**src/rtl/mult_arbiter.sv**
```systemverilog
// Round-robin arbiter/sequencer sharing one signed multiplier between two requesters; MULT_ARB_ZERO_BYPASS_EN enables the zero-operand bypass.
// Accept-to-response LAT+2 cycles (1 on bypass); ready only in IDLE, response strobe cannot be stalled.
module mult_arbiter #(
    parameter int WIDTH = 5,
    parameter int LAT   = 2
) (
    input  logic                 clk,
    input  logic                 rst,
    input  logic                 req0_valid,
    output logic                 req0_ready,
    input  logic [WIDTH-1:0]     req0_a,
    input  logic [WIDTH-1:0]     req0_b,
    input  logic                 req1_valid,
    output logic                 req1_ready,
    input  logic [WIDTH-1:0]     req1_a,
    input  logic [WIDTH-1:0]     req1_b,
    output logic                 resp0_valid,
    output logic [2*WIDTH-1:0]   resp0_p,
    output logic                 resp1_valid,
    output logic [2*WIDTH-1:0]   resp1_p,
    output logic [WIDTH-1:0]     mul_mcand,
    output logic [WIDTH-1:0]     mul_mplier,
    output logic                 mul_start,
    input  logic [2*WIDTH-1:0]   mul_product
);

    localparam int CW = (LAT > 1) ? $clog2(LAT) : 1;

    typedef enum logic [1:0] {IDLE, ISSUE, WAIT, DONE} state_t;

    state_t             state_q, state_d;
    logic [CW-1:0]      cnt_q, cnt_d;
    logic               last_grant_q, last_grant_d;
    logic               tag_q, tag_d;
    logic [WIDTH-1:0]   mcand_q, mcand_d;
    logic [WIDTH-1:0]   mplier_q, mplier_d;
    logic [2*WIDTH-1:0] p0_q, p0_d;
    logic [2*WIDTH-1:0] p1_q, p1_d;

    logic               grant;
    logic               accept;
    logic [WIDTH-1:0]   sel_a;
    logic [WIDTH-1:0]   sel_b;
    logic               zero_op;

    // A lone requester wins outright; on a tie the one not served last wins.
    assign grant  = (req0_valid && req1_valid) ? ~last_grant_q : req1_valid;
    assign accept = !rst && (state_q == IDLE) && (req0_valid || req1_valid);
    assign sel_a  = grant ? req1_a : req0_a;
    assign sel_b  = grant ? req1_b : req0_b;

`ifdef MULT_ARB_ZERO_BYPASS_EN
    assign zero_op = (sel_a == '0) || (sel_b == '0);
`else
    assign zero_op = 1'b0;
`endif

    always_comb begin
        state_d      = state_q;
        cnt_d        = cnt_q;
        last_grant_d = last_grant_q;
        tag_d        = tag_q;
        mcand_d      = mcand_q;
        mplier_d     = mplier_q;
        p0_d         = p0_q;
        p1_d         = p1_q;
        case (state_q)
            IDLE: begin
                if (accept) begin
                    mcand_d      = sel_a;
                    mplier_d     = sel_b;
                    tag_d        = grant;
                    last_grant_d = grant;
                    if (zero_op) begin
                        state_d = DONE;
                        if (grant) p1_d = '0;
                        else       p0_d = '0;
                    end else begin
                        state_d = ISSUE;
                    end
                end
            end
            ISSUE: begin
                cnt_d   = CW'(LAT - 1);
                state_d = WAIT;
            end
            WAIT: begin
                if (cnt_q == '0) begin
                    if (tag_q) p1_d = mul_product;
                    else       p0_d = mul_product;
                    state_d = DONE;
                end else begin
                    cnt_d = cnt_q - CW'(1);
                end
            end
            DONE: begin
                state_d = IDLE;
            end
            default: begin
                state_d = IDLE;
            end
        endcase
    end

    always_ff @(posedge clk) begin
        if (rst) begin
            state_q      <= IDLE;
            cnt_q        <= '0;
            last_grant_q <= 1'b1;
            tag_q        <= 1'b0;
            mcand_q      <= '0;
            mplier_q     <= '0;
            p0_q         <= '0;
            p1_q         <= '0;
        end else begin
            state_q      <= state_d;
            cnt_q        <= cnt_d;
            last_grant_q <= last_grant_d;
            tag_q        <= tag_d;
            mcand_q      <= mcand_d;
            mplier_q     <= mplier_d;
            p0_q         <= p0_d;
            p1_q         <= p1_d;
        end
    end

    // Strobes are gated by rst so they read zero for the whole reset interval.
    assign req0_ready  = accept && !grant;
    assign req1_ready  = accept && grant;
    assign mul_start   = !rst && (state_q == ISSUE);
    assign resp0_valid = !rst && (state_q == DONE) && !tag_q;
    assign resp1_valid = !rst && (state_q == DONE) && tag_q;
    assign resp0_p     = p0_q;
    assign resp1_p     = p1_q;
    assign mul_mcand   = mcand_q;
    assign mul_mplier  = mplier_q;

endmodule

```
**config.mk**
```make
export PLATFORM = asap7
export DESIGN_NAME = mult_arbiter
export DESIGN_NICKNAME = d
export VERILOG_FILES = /design/src/rtl/mult_arbiter.sv
export SDC_FILE = /design/constraint.sdc
export NUM_CORES = 1
export LEC_CHECK = 0
export ABC_AREA = 1
export ABC_CLOCK_PERIOD_IN_PS = 350
export BUFFER_PORTS_ARGS = -buffer_cell BUFx2_ASAP7_75t_R
export CAP_MARGIN = 20
export CORE_MARGIN = 1
export CORE_UTILIZATION = 56
export CORNER = BC
export DETAILED_ROUTE_END_ITERATION = 10
export GPL_ROUTABILITY_DRIVEN = 0
export PLACE_DENSITY_LB_ADDON = 0.08
export SETUP_SLACK_MARGIN = 2.0
export SYNTH_ARGS = -nofsm -noshare
export SYNTH_HDL_FRONTEND = slang
export SYNTH_SLANG_ARGS = --single-unit
```
**constraint.sdc**
```tcl
# times in ps, capacitances in fF
create_clock -name clk -period 350 [get_ports clk]
set_input_delay 35 -clock clk [delete_from_list [all_inputs] [get_ports clk]]
set_output_delay 35 -clock clk [all_outputs]
set_load 1 [all_outputs]
```
==> results.ini, run 1 <==
[status]
status=finished clean

[drt]
wl_m3_microns=257
drt-initial-drc-count=30
viasPerCell=5.77
wl_per_cell_microns=1.44
antenna_left=0
route.m4.wl_microns=47
firstDrtPassIters=4
m2Wirelength_microns=197
num_vias=2142
wirelength_microns=536
drc=0

[finish]
n_antenna_cell=0
seq_area_sq_um=10.2
fin_nets=353
fillers=329
drive_gt1_frac=0.254
syn_to_final_growth_pct=20.9
fin_util=0.696
multi_input_area_sq_um=14.2
finalNonFillerCells=371

[clock_tree]
ctsResizeCount=0
clk_pin_slew_ps=25
cts_htree_levels=2
postCtsHoldBufs=0
ctsLongestPathBuffers=2
cts_made_buffers=5
postCtsSetupBuffers=0
cts_sinks=35
cts_root_buffer=BUFx2
cts_tree=built
clk_latency_ps=38

[sta]
tightest_slew_ps=111
skew_ps=2.83
hold_viol=0
slew_headroom=0.654
timing.final.crit_share=0.714
setup_viol=0
final.setup.tns_ps=0
layout_min_cycle_time_ps=250
slew_violations=0
clock.fmax_ghz=4.00
rsz0062_at_grt=no

[worst_setup_path]
critPathCaptureType=flip-flop
critPathMaxStageDelay_ps=70
path_class=reg -> reg
critPathLaunch=state_q[1]$_SDFFE_PP0P_
timing.rr.end=resp0_p[3]$_SDFFE_PP0P_
r2r-start=state_q[1]$_SDFFE_PP0P_
reg2regPathDepth=5
cp-endpoint=resp0_p[3]$_SDFFE_PP0P_
critPathLaunchType=flip-flop
cp_cell_sequence=INVx2, NAND2x1, INVx1, AO21x1, AOI21x1
cp_max_fo=22
cp.arrival_ps=275
ff2ff_setup_slack_ps=100
slowest_stage=INVx1
critPathRequiredTime_ps=375

[yosys]
ys.flop_type=DFFHQNx1
yosys_warnings=1
yosysMostFrequentCell=INVx1
postSynthCellCount=258
synthTopCellsByCount=61 x INVx1, 43 x AOI21x1, 35 x DFFHQNx1
async_flop_share=0
ys_types=19
yosysTopAreaCellShare=0.357
yosysSeqAreaShare=0.357
synth_area_per_cell_sq_um=0.111
synth_nets=292
synth_area_leaders=DFFHQNx1 36%, AOI21x1 18%, NOR2x1 9.8%
yosysTopAreaCell=DFFHQNx1
netlist_area_sq_um=28.6
ys_ff_latch=35

[floorplan]
die_area_sq_um=83.6
coreArea_sq_um=49.7
die_h_microns=9.14
ioPinCount=69
placementRows=26
fp.dieW_microns=9.14
start_util=0.575

[pwr]
seq_power_share=0.478
internal_power_mw=0.253
p_sw_mw=0.120
p_clk_frac=0.258
switching_share=0.322
peakVddDrop_v=0.00266
power_frac_comb=0.264
power_mw=0.374
p_leak_nw=19.0
p_per_area_mw_per_mm2=10800

[grt]
grt_pass1_wl_microns=910
grt_pass1_vias=2131
overflow=0
grt_use_total=0.0839
grt_max_degree=25

[flow_run]
cap_violations=0

[place]
io_buffers=68
dp_hpwl_microns=414
dp.cells=364

[hold_path]
hp-class=in -> reg

[layout by cell type (no fill, tap or decap), types with 2 or more instances in the layout]
cell,synthesis,final
AND4x1,2,2
BUFx2,8,73
OAI21x1,2,2
NOR2x1,32,32
AO21x1,23,23
INVx1,61,61
AOI21x1,43,43
NAND2x1,18,18
DFFHQNx1,35,35
OR3x1,20,20
[worst max-delay path, delay by kind of cell, from the launching register on]
family                 cells  cell delay, ps
AND/OR/NAND/NOR            1              51
AO/OA/AOI/OAI              2              42
flip-flops                 1              55
buffers and inverters      2              84
[cell type report]
| class | count | area share |
|---|---|---|
| clock buffer | 7 | 0.0207 |
| inverter | 63 | 0.0819 |
| timing repair buffer | 69 | 0.146 |
| multi-input combinational | 145 | 0.412 |
| tap | 52 | 0.0439 |
| sequential | 35 | 0.295 |
[routing by layer]
layer | GRT usage | share of wire | up-vias
M3 | 0.161 | 0.48 | 121
M4 | 0.0412 | 0.088 | 41
M6 | 0 | 0 | 0
M1 | - | - | 911
M5 | 0.0415 | 0.063 | 0
M2 | 0.167 | 0.37 | 1069
M7 | 0 | 0 | -
[flip-flops by register name (all words and copies together), names as in the netlist]
| signal | count |
|---|---|
| cnt_q | 1 |
| last_grant_q | 1 |
| mul_mcand | 5 |
| mul_mplier | 5 |
| resp0_p | 10 |
| resp1_p | 10 |
| state_q | 2 |
| tag_q | 1 |
[metrics by stage]
step	cell area [sq um]	setup slack (ps)	hold slack, ps
finish	34.5	100	9.75
global route	34.5	90.5	8.39
CTS	34.5	98.5	9.55
detailed placement	33.8	110	45.5
global placement	33.8	114	45.4
floorplan	28.6	188	39.9
[kinds of logic (layout without fill, tap and decap cells)]
logic type      after synthesis  after routing  share of synthesized area
flops                        35             35                      0.357
compound gates               69             69                      0.260
simple gates                 76             76                      0.238
buf+inv                      78            139                      0.145
[worst min path at each step]
stage	startpoint	endpoint	cells after the start
after floorplan	req1_b[0]	mul_mplier[0]$_SDFFE_PP0P_	2
after global placement	resp1_p[5]$_SDFFE_PP0P_	resp1_p[5]$_SDFFE_PP0P_	2
after detailed placement	resp1_p[4]$_SDFFE_PP0P_	resp1_p[4]$_SDFFE_PP0P_	2
after CTS	req1_b[2]	mul_mplier[2]$_SDFFE_PP0P_	3
after global routing	req1_b[2]	mul_mplier[2]$_SDFFE_PP0P_	3
final	req1_b[2]	mul_mplier[2]$_SDFFE_PP0P_	3
[power groups by stage]
| stage | logic [mW] | registers [mW] | clock network, mW |
|---|---|---|---|
| finish | 0.0985 | 0.179 | 0.0964 |
| global route | 0.104 | 0.180 | 0.101 |
| CTS | 0.0995 | 0.179 | 0.0968 |
| detailed placement | 0.0991 | 0.185 | 0 |
| global placement | 0.0984 | 0.185 | 0 |
| floorplan | 0.0774 | 0.184 | 0 |
No activity file was read; power rests on OpenSTA's default activity.
==> run 2: changes to the inputs <==
--- a/config.mk
+++ b/config.mk
@@ -5,12 +5,12 @@
 export SDC_FILE = /design/constraint.sdc
 export NUM_CORES = 1
 export LEC_CHECK = 0
-export ABC_AREA = 1
-export ABC_CLOCK_PERIOD_IN_PS = 350
+export ABC_AREA = 0
+export ABC_CLOCK_PERIOD_IN_PS = 240
 export BUFFER_PORTS_ARGS = -buffer_cell BUFx2_ASAP7_75t_R
 export CAP_MARGIN = 20
 export CORE_MARGIN = 1
-export CORE_UTILIZATION = 56
+export CORE_UTILIZATION = 50
 export CORNER = BC
 export DETAILED_ROUTE_END_ITERATION = 10
 export GPL_ROUTABILITY_DRIVEN = 0
==> constraint.sdc (replaced) <==
# times in ps, capacitances in fF
create_clock -name clk -period 240 [get_ports clk]
set_input_delay 24 -clock clk [delete_from_list [all_inputs] [get_ports clk]]
set_output_delay 24 -clock clk [all_outputs]
set_load 1 [all_outputs]
==> results.ini, run 2 <==
[yosys]
synth_area_per_cell_sq_um=0.127  ; +15%
synth_comb_area_leader=compound AO/OA/AOI/OAI gates
synthTopCellsByCount=36 x INVx1, 35 x DFFHQNx1, 31 x OA211x2
synth_compound_area_frac=0.235  ; -0.0252
yosysTopAreaCell=DFFHQNx1
netlist_area_sq_um=24.1  ; -16%
synth-xor-area-share=0.00665  ; +0.00665
yosysMostFrequentCell=INVx1
yosys_warnings=1  ; unchanged
synth_nets=224  ; -23%
synthSimpleGateAreaFrac=0.198  ; -0.0402
async_flop_share=0  ; unchanged
ys_types=21  ; +2
postSynthCellCount=190  ; -26%
yosysSeqAreaShare=0.423  ; +0.0658
ys.flop_type=DFFHQNx1
synth_area_leaders=DFFHQNx1 42%, OA211x2 15%, AO21x1 7.6%
yosys.area_share.adder=0.00544  ; +0.00544
yosysTopAreaCellShare=0.423  ; +0.0658
ys_ff_latch=35  ; unchanged

[worst_setup_path]
critPathMaxStageDelay_ps=64  ; -6 ps
critPathCaptureType=primary output
timing.rr.end=mul_mcand[0]$_SDFFE_PP0P_
ff2ff_setup_slack_ps=55  ; -45 ps
cp.arrival_ps=191  ; -84 ps
reg2regPathDepth=4  ; -1
cp_max_fo=10  ; -55%
critPathLaunchType=flip-flop
critPathRequiredTime_ps=216  ; -159 ps
cp_cell_sequence=AND4x2, OA211x2, BUFx2
path_class=reg -> out
slowest_stage=DFFHQNx1
r2r-start=state_q[1]$_SDFFE_PP0P_

[clock_tree]
ctsLongestPathBuffers=2  ; unchanged
cts_root_buffer=BUFx2
cts_htree_levels=2  ; unchanged
clk_pin_slew_ps=28  ; +3 ps
clk_latency_ps=39  ; about the same
cts_made_buffers=5  ; unchanged
cts_tree=built
ctsResizeCount=0  ; unchanged
cts_sinks=35  ; unchanged

[sta]
hold_viol=0  ; unchanged
rsz0062_at_grt=no
slew_headroom=0.810  ; +0.155
setup_viol=0  ; unchanged
tightest_slew_ps=60.9  ; -49.7 ps
timing.final.crit_share=0.898
final.setup.tns_ps=0  ; unchanged
skew_ps=3.27  ; +0.445 ps
slew_violations=0  ; unchanged
layout_min_cycle_time_ps=215
clock.fmax_ghz=4.64

[floorplan]
ioPinCount=69  ; unchanged
placementRows=25  ; -3.8%
coreArea_sq_um=46.7  ; -6.0%
die_area_sq_um=80.0  ; -4.3%
start_util=0.517  ; -0.0583
die_h_microns=8.95  ; -2.2%
fp.dieW_microns=8.95  ; -2.2%

[pwr]
peakVddDrop_v=0.00513  ; +93%
power_frac_comb=0.251  ; -0.013
p_leak_nw=18.3  ; -3.6%
p_sw_mw=0.177  ; +48%
internal_power_mw=0.447  ; +77%
p_clk_frac=0.288  ; +0.030
p_per_area_mw_per_mm2=20500  ; +89%
seq_power_share=0.461  ; -0.017
switching_share=0.284  ; -0.0378

[status]
status=finished clean

[finish]
multi_input_area_sq_um=10.7  ; -25%
seq_area_sq_um=10.2  ; unchanged
n_antenna_cell=0  ; unchanged
final_area_sq_um=30.5  ; -12%
layout.cells.most_common=BUFx2
drive_gt1_frac=0.482  ; +0.228
fillers=278  ; -16%
finalNonFillerCells=305  ; -18%
syn_to_final_growth_pct=26.5
final_cell_mix=74 x BUFx2, 36 x INVx1, 35 x DFFHQNx1, 31 x OA211x2, 21 x AO21x1
fin_nets=288  ; -18%

[drt]
viasPerCell=5.95  ; +3.0%
m2Wirelength_microns=162  ; -18%
wirelength_microns=440  ; -18%
firstDrtPassIters=2  ; -2
wl_per_cell_microns=1.44  ; -0.15%
wl_m3_microns=186  ; -28%
drt-initial-drc-count=32  ; +6.7%
drc=0  ; unchanged
route.m4.wl_microns=40  ; -15%
antenna_left=0  ; unchanged
num_vias=1814  ; -15%

[grt]
grt_pass1_wl_microns=698  ; -23%
overflow=0  ; unchanged
grt_pass1_vias=1731  ; -19%
grt_use_total=0.0695  ; -0.0144
grt_max_degree=27  ; +8.0%

[place]
io_buffers=68  ; unchanged
dpl_cell_area_sq_um=29.4  ; -13%
dp.cells=296  ; -19%
dp_hpwl_microns=329  ; -21%

[flow_run]
cap_violations=0  ; unchanged

[hold_path]
hold_end=resp1_p[2]$_SDFFE_PP0P_
worstHoldStart=mul_product[2]
holdPathStages=2  ; -1
hp-class=in -> reg

==> run 2: changes by cell type after synthesis, moves of 4 or more <==
cell,change
OR3x1,-20
AOI21x1,-43
NOR3x1,+10
INVx1,-25
OR4x1,+4
BUFx2,+4
BUFx3,-4
OA211x2,+31
NOR2x1,-29
==> run 2: worst max path at each step <==
stage                       startpoint                        end  slack [ps]
2_1_floorplan  state_q[0]$_SDFFE_PP0P_    resp1_p[7]$_SDFFE_PP0P_          75
6_report       state_q[1]$_SDFFE_PP0P_                 req1_ready          25
3_5_place_dp   state_q[1]$_SDFFE_PP0P_  mul_mcand[0]$_SDFFE_PP0P_          55
4_1_cts        state_q[1]$_SDFFE_PP0P_                 req1_ready          24
5_1_grt        state_q[1]$_SDFFE_PP0P_                 req1_ready          16
3_3_place_gp                req1_valid  mul_mcand[3]$_SDFFE_PP0P_          58
==> run 2: cells by family after synthesis <==
family / count (synthesis)
buffers and inverters: 54
DFF: 35
AOI/OAI and AO/OA: 54
adders and majority gates: 1
and+or+nand+nor: 45
xor gates and xnor gates: 1
==> run 2: cell type report <==
class                           count  area share
Inverter                           37      0.0540
Sequential cell                    35       0.334
Multi-Input combinational cell    101       0.351
Clock buffer                        7      0.0301
Tap cell                           50      0.0478
Clock inverter                      1     0.00334
Timing Repair Buffer               74       0.179
==> run 2: power groups by stage <==
stage | logic (mW) | registers, mW | clock network (mW)
after floorplan | 0.124 | 0.293 | 0
after global placement | 0.156 | 0.297 | 0
after detailed placement | 0.157 | 0.298 | 0
after CTS | 0.158 | 0.288 | 0.182
after global routing | 0.166 | 0.290 | 0.189
final | 0.157 | 0.288 | 0.180
==> run 2: repair_timing <==
| action | 4_1_cts | 5_1_grt |
|---|---|---|
| setup buffers | 0 | 0 |
| hold buffers | 0 | 1 |
| hold endpoints to repair | 0 | 1 |
==> run 2: worst max-delay path, delay by kind of cell (launching register included) <==
family,cells,cell delay (ps)
compound gates,1,26
flops,1,64
buf+inv,1,15
simple gates,1,47
==> run 2: metrics by stage <==
step	setup slack, ps	util	hold slack (ps)	total power, mW
floorplan	74.6	-	35.1	0.416
global placement	57.7	0.631	47.5	0.454
detailed placement	54.8	0.631	47.5	0.454
CTS	23.9	0.653	1.55	0.628
global route	15.8	0.654	0.0606	0.645
finish	24.5	0.654	3.16	0.625
==> run 2: metal layers <==
metal / global-route usage / share of wire / vias up
M3: 0.116 / 0.42 / 114
M6: 0 / 0 / 0
M2: 0.147 / 0.37 / 894
M7: 0 / 0 / -
M5: 0.0473 / 0.12 / 0
M4: 0.0362 / 0.091 / 54
M1: - / - / 752
==> run 3: changes to the inputs <==
==> constraint.sdc (replaced) <==
# times in ps, capacitances in fF
create_clock -name clk -period 240 [get_ports clk]
set_input_delay 24 -clock clk [delete_from_list [all_inputs] [get_ports clk]]
set_output_delay 24 -clock clk [all_outputs]
set_load 0.5 [all_outputs]
==> results.ini, run 3 (same netlist as run 2, synthesis figures left out) <==
[drt]
m2Wirelength_microns=157  ; -3.1%
wl_per_cell_microns=1.45  ; +0.66%
route.m4.wl_microns=43  ; +7.5%
drt-initial-drc-count=21  ; -34%
num_vias=1771  ; -2.4%
drc=0  ; unchanged
antenna_left=0  ; unchanged
wl_m3_microns=196  ; +5.4%
wirelength_microns=440  ; unchanged
firstDrtPassIters=3  ; +1
viasPerCell=5.84  ; -1.7%

[sta]
hold_ws_ps=4.93  ; +1.77 ps
timing.final.crit_share=0.873  ; -0.0250
final.setup.tns_ps=0  ; unchanged
tightest_slew_ps=69.2  ; +8.24 ps
layout_min_cycle_time_ps=209  ; -6.00 ps
slew_headroom=0.784  ; -0.0258
skew_ps=3.31  ; +0.0392 ps
setup_viol=0  ; unchanged
hold_viol=0  ; unchanged
rsz0062_at_grt=no
clock.fmax_ghz=4.77  ; +2.9%
slew_violations=0  ; unchanged

[clock_tree]
cts_htree_levels=2  ; unchanged
cts_made_buffers=5  ; unchanged
cts_tree=built
cts_root_buffer=BUFx2
ctsLongestPathBuffers=2  ; unchanged
postCtsSetupBuffers=0  ; unchanged
postCtsHoldBufs=0  ; unchanged
clk_pin_slew_ps=25  ; -3 ps
ctsResizeCount=0  ; unchanged
cts_sinks=35  ; unchanged
clk_latency_ps=38  ; about the same

[worst_setup_path]
path_buf_inv=1  ; unchanged
cp_max_fo=13  ; +3
reg2regPathDepth=4  ; unchanged
critPathCaptureType=primary output
cp_cell_sequence=OAI21x1, AND2x2, BUFx2
critPathMaxStageDelay_ps=65  ; about the same
path_class=reg -> out
cp.arrival_ps=185  ; -6 ps
critical_path_depth=3  ; unchanged
critPathLaunchType=flip-flop
critPathRequiredTime_ps=216  ; about the same
path_delay_family=flip-flops
slowest_stage=DFFHQNx1

[floorplan]
fp.dieW_microns=8.95  ; unchanged
die_area_sq_um=80.0  ; unchanged
placementRows=25  ; unchanged
start_util=0.517  ; unchanged
coreArea_sq_um=46.7  ; unchanged
die_h_microns=8.95  ; unchanged
ioPinCount=69  ; unchanged

[pwr]
peakVddDrop_v=0.00343  ; -33%
internal_power_mw=0.417  ; -6.7%
p_sw_mw=0.165  ; -6.8%
switching_share=0.284  ; about the same
power_mw=0.583  ; -6.7%
p_leak_nw=17.9  ; -2.1%
p_per_area_mw_per_mm2=19300  ; -5.5%
power_frac_comb=0.253  ; +0.002
p_clk_frac=0.247  ; -0.041
seq_power_share=0.500  ; +0.039

[place]
dp.cells=295  ; -0.34%
io_buffers=68  ; unchanged
dp_hpwl_microns=343  ; +4.4%

[hold_path]
holdPathStages=2  ; unchanged
hp-class=in -> reg

[status]
status=finished clean

[flow_run]
cap_violations=0  ; unchanged

[grt]
overflow=0  ; unchanged
grt_use_total=0.0693  ; -0.000172
grt_max_degree=27  ; unchanged
grt_pass1_wl_microns=710  ; +1.7%
grt_pass1_vias=1790  ; +3.4%

[finish]
drive_gt1_frac=0.478  ; -0.00409
finalNonFillerCells=303  ; -0.66%
fin_nets=286  ; -0.69%
n_antenna_cell=0  ; unchanged
final_cell_mix=73 x BUFx2, 36 x INVx1, 35 x DFFHQNx1, 31 x OA211x2, 21 x AO21x1
syn_to_final_growth_pct=24.9
layout.cells.most_common=BUFx2
fin_util=0.646  ; -0.00844

[run 3: metrics by stage]
step	cell area, sq um	setup slack [ps]
2_1_floorplan	24.1	74.6
3_3_place_gp	29.3	60.9
3_5_place_dp	29.3	57.2
4_1_cts	30.1	29.8
5_1_grt	30.1	22.0
6_report	30.1	30.5
[run 3: cell type report]
| cell class | count | area, sq um |
|---|---|---|
| repair buffers | 72 | 5.31 |
| clock inverters | 1 | 0.0729 |
| multi-input cells | 101 | 10.7 |
| clock buffers | 7 | 0.714 |
| flip-flops and latches | 35 | 10.2 |
| well taps | 50 | 1.46 |
| inverters | 37 | 1.65 |
| fillers | 296 | 16.5 |
[run 3: layer usage]
layer | vias up | share of wire | global-route usage
M1 | 748 | - | -
M2 | 872 | 0.36 | 0.130
M3 | 103 | 0.45 | 0.139
M4 | 48 | 0.098 | 0.0346
M5 | 0 | 0.095 | 0.0363
M6 | 0 | 0 | 0
M7 | - | 0 | 0
[run 3: path summary, 6_finish.rpt]
| check | end | slack [ps] | from |
|---|---|---|---|
| hold reg to reg | mul_mplier[3]$_SDFFE_PP0P_ | 49 | mul_mplier[3]$_SDFFE_PP0P_ |
| setup reg to reg | mul_mcand[0]$_SDFFE_PP0P_ | 60 | state_q[1]$_SDFFE_PP0P_ |
| hold / removal | resp1_p[0]$_SDFFE_PP0P_ | 5 | mul_product[0] |
| setup / recovery | req0_ready | 31 | last_grant_q$_SDFFE_PP1P_ |
[run 3: power groups by stage]
stage                     combinational [mW]  sequential (mW)  clock [mW]
after detailed placement               0.148            0.301           0
after global placement                 0.148            0.300           0
after global routing                   0.155            0.293       0.154
after CTS                              0.149            0.292       0.147
final                                  0.148            0.291       0.144
after floorplan                        0.119            0.293           0
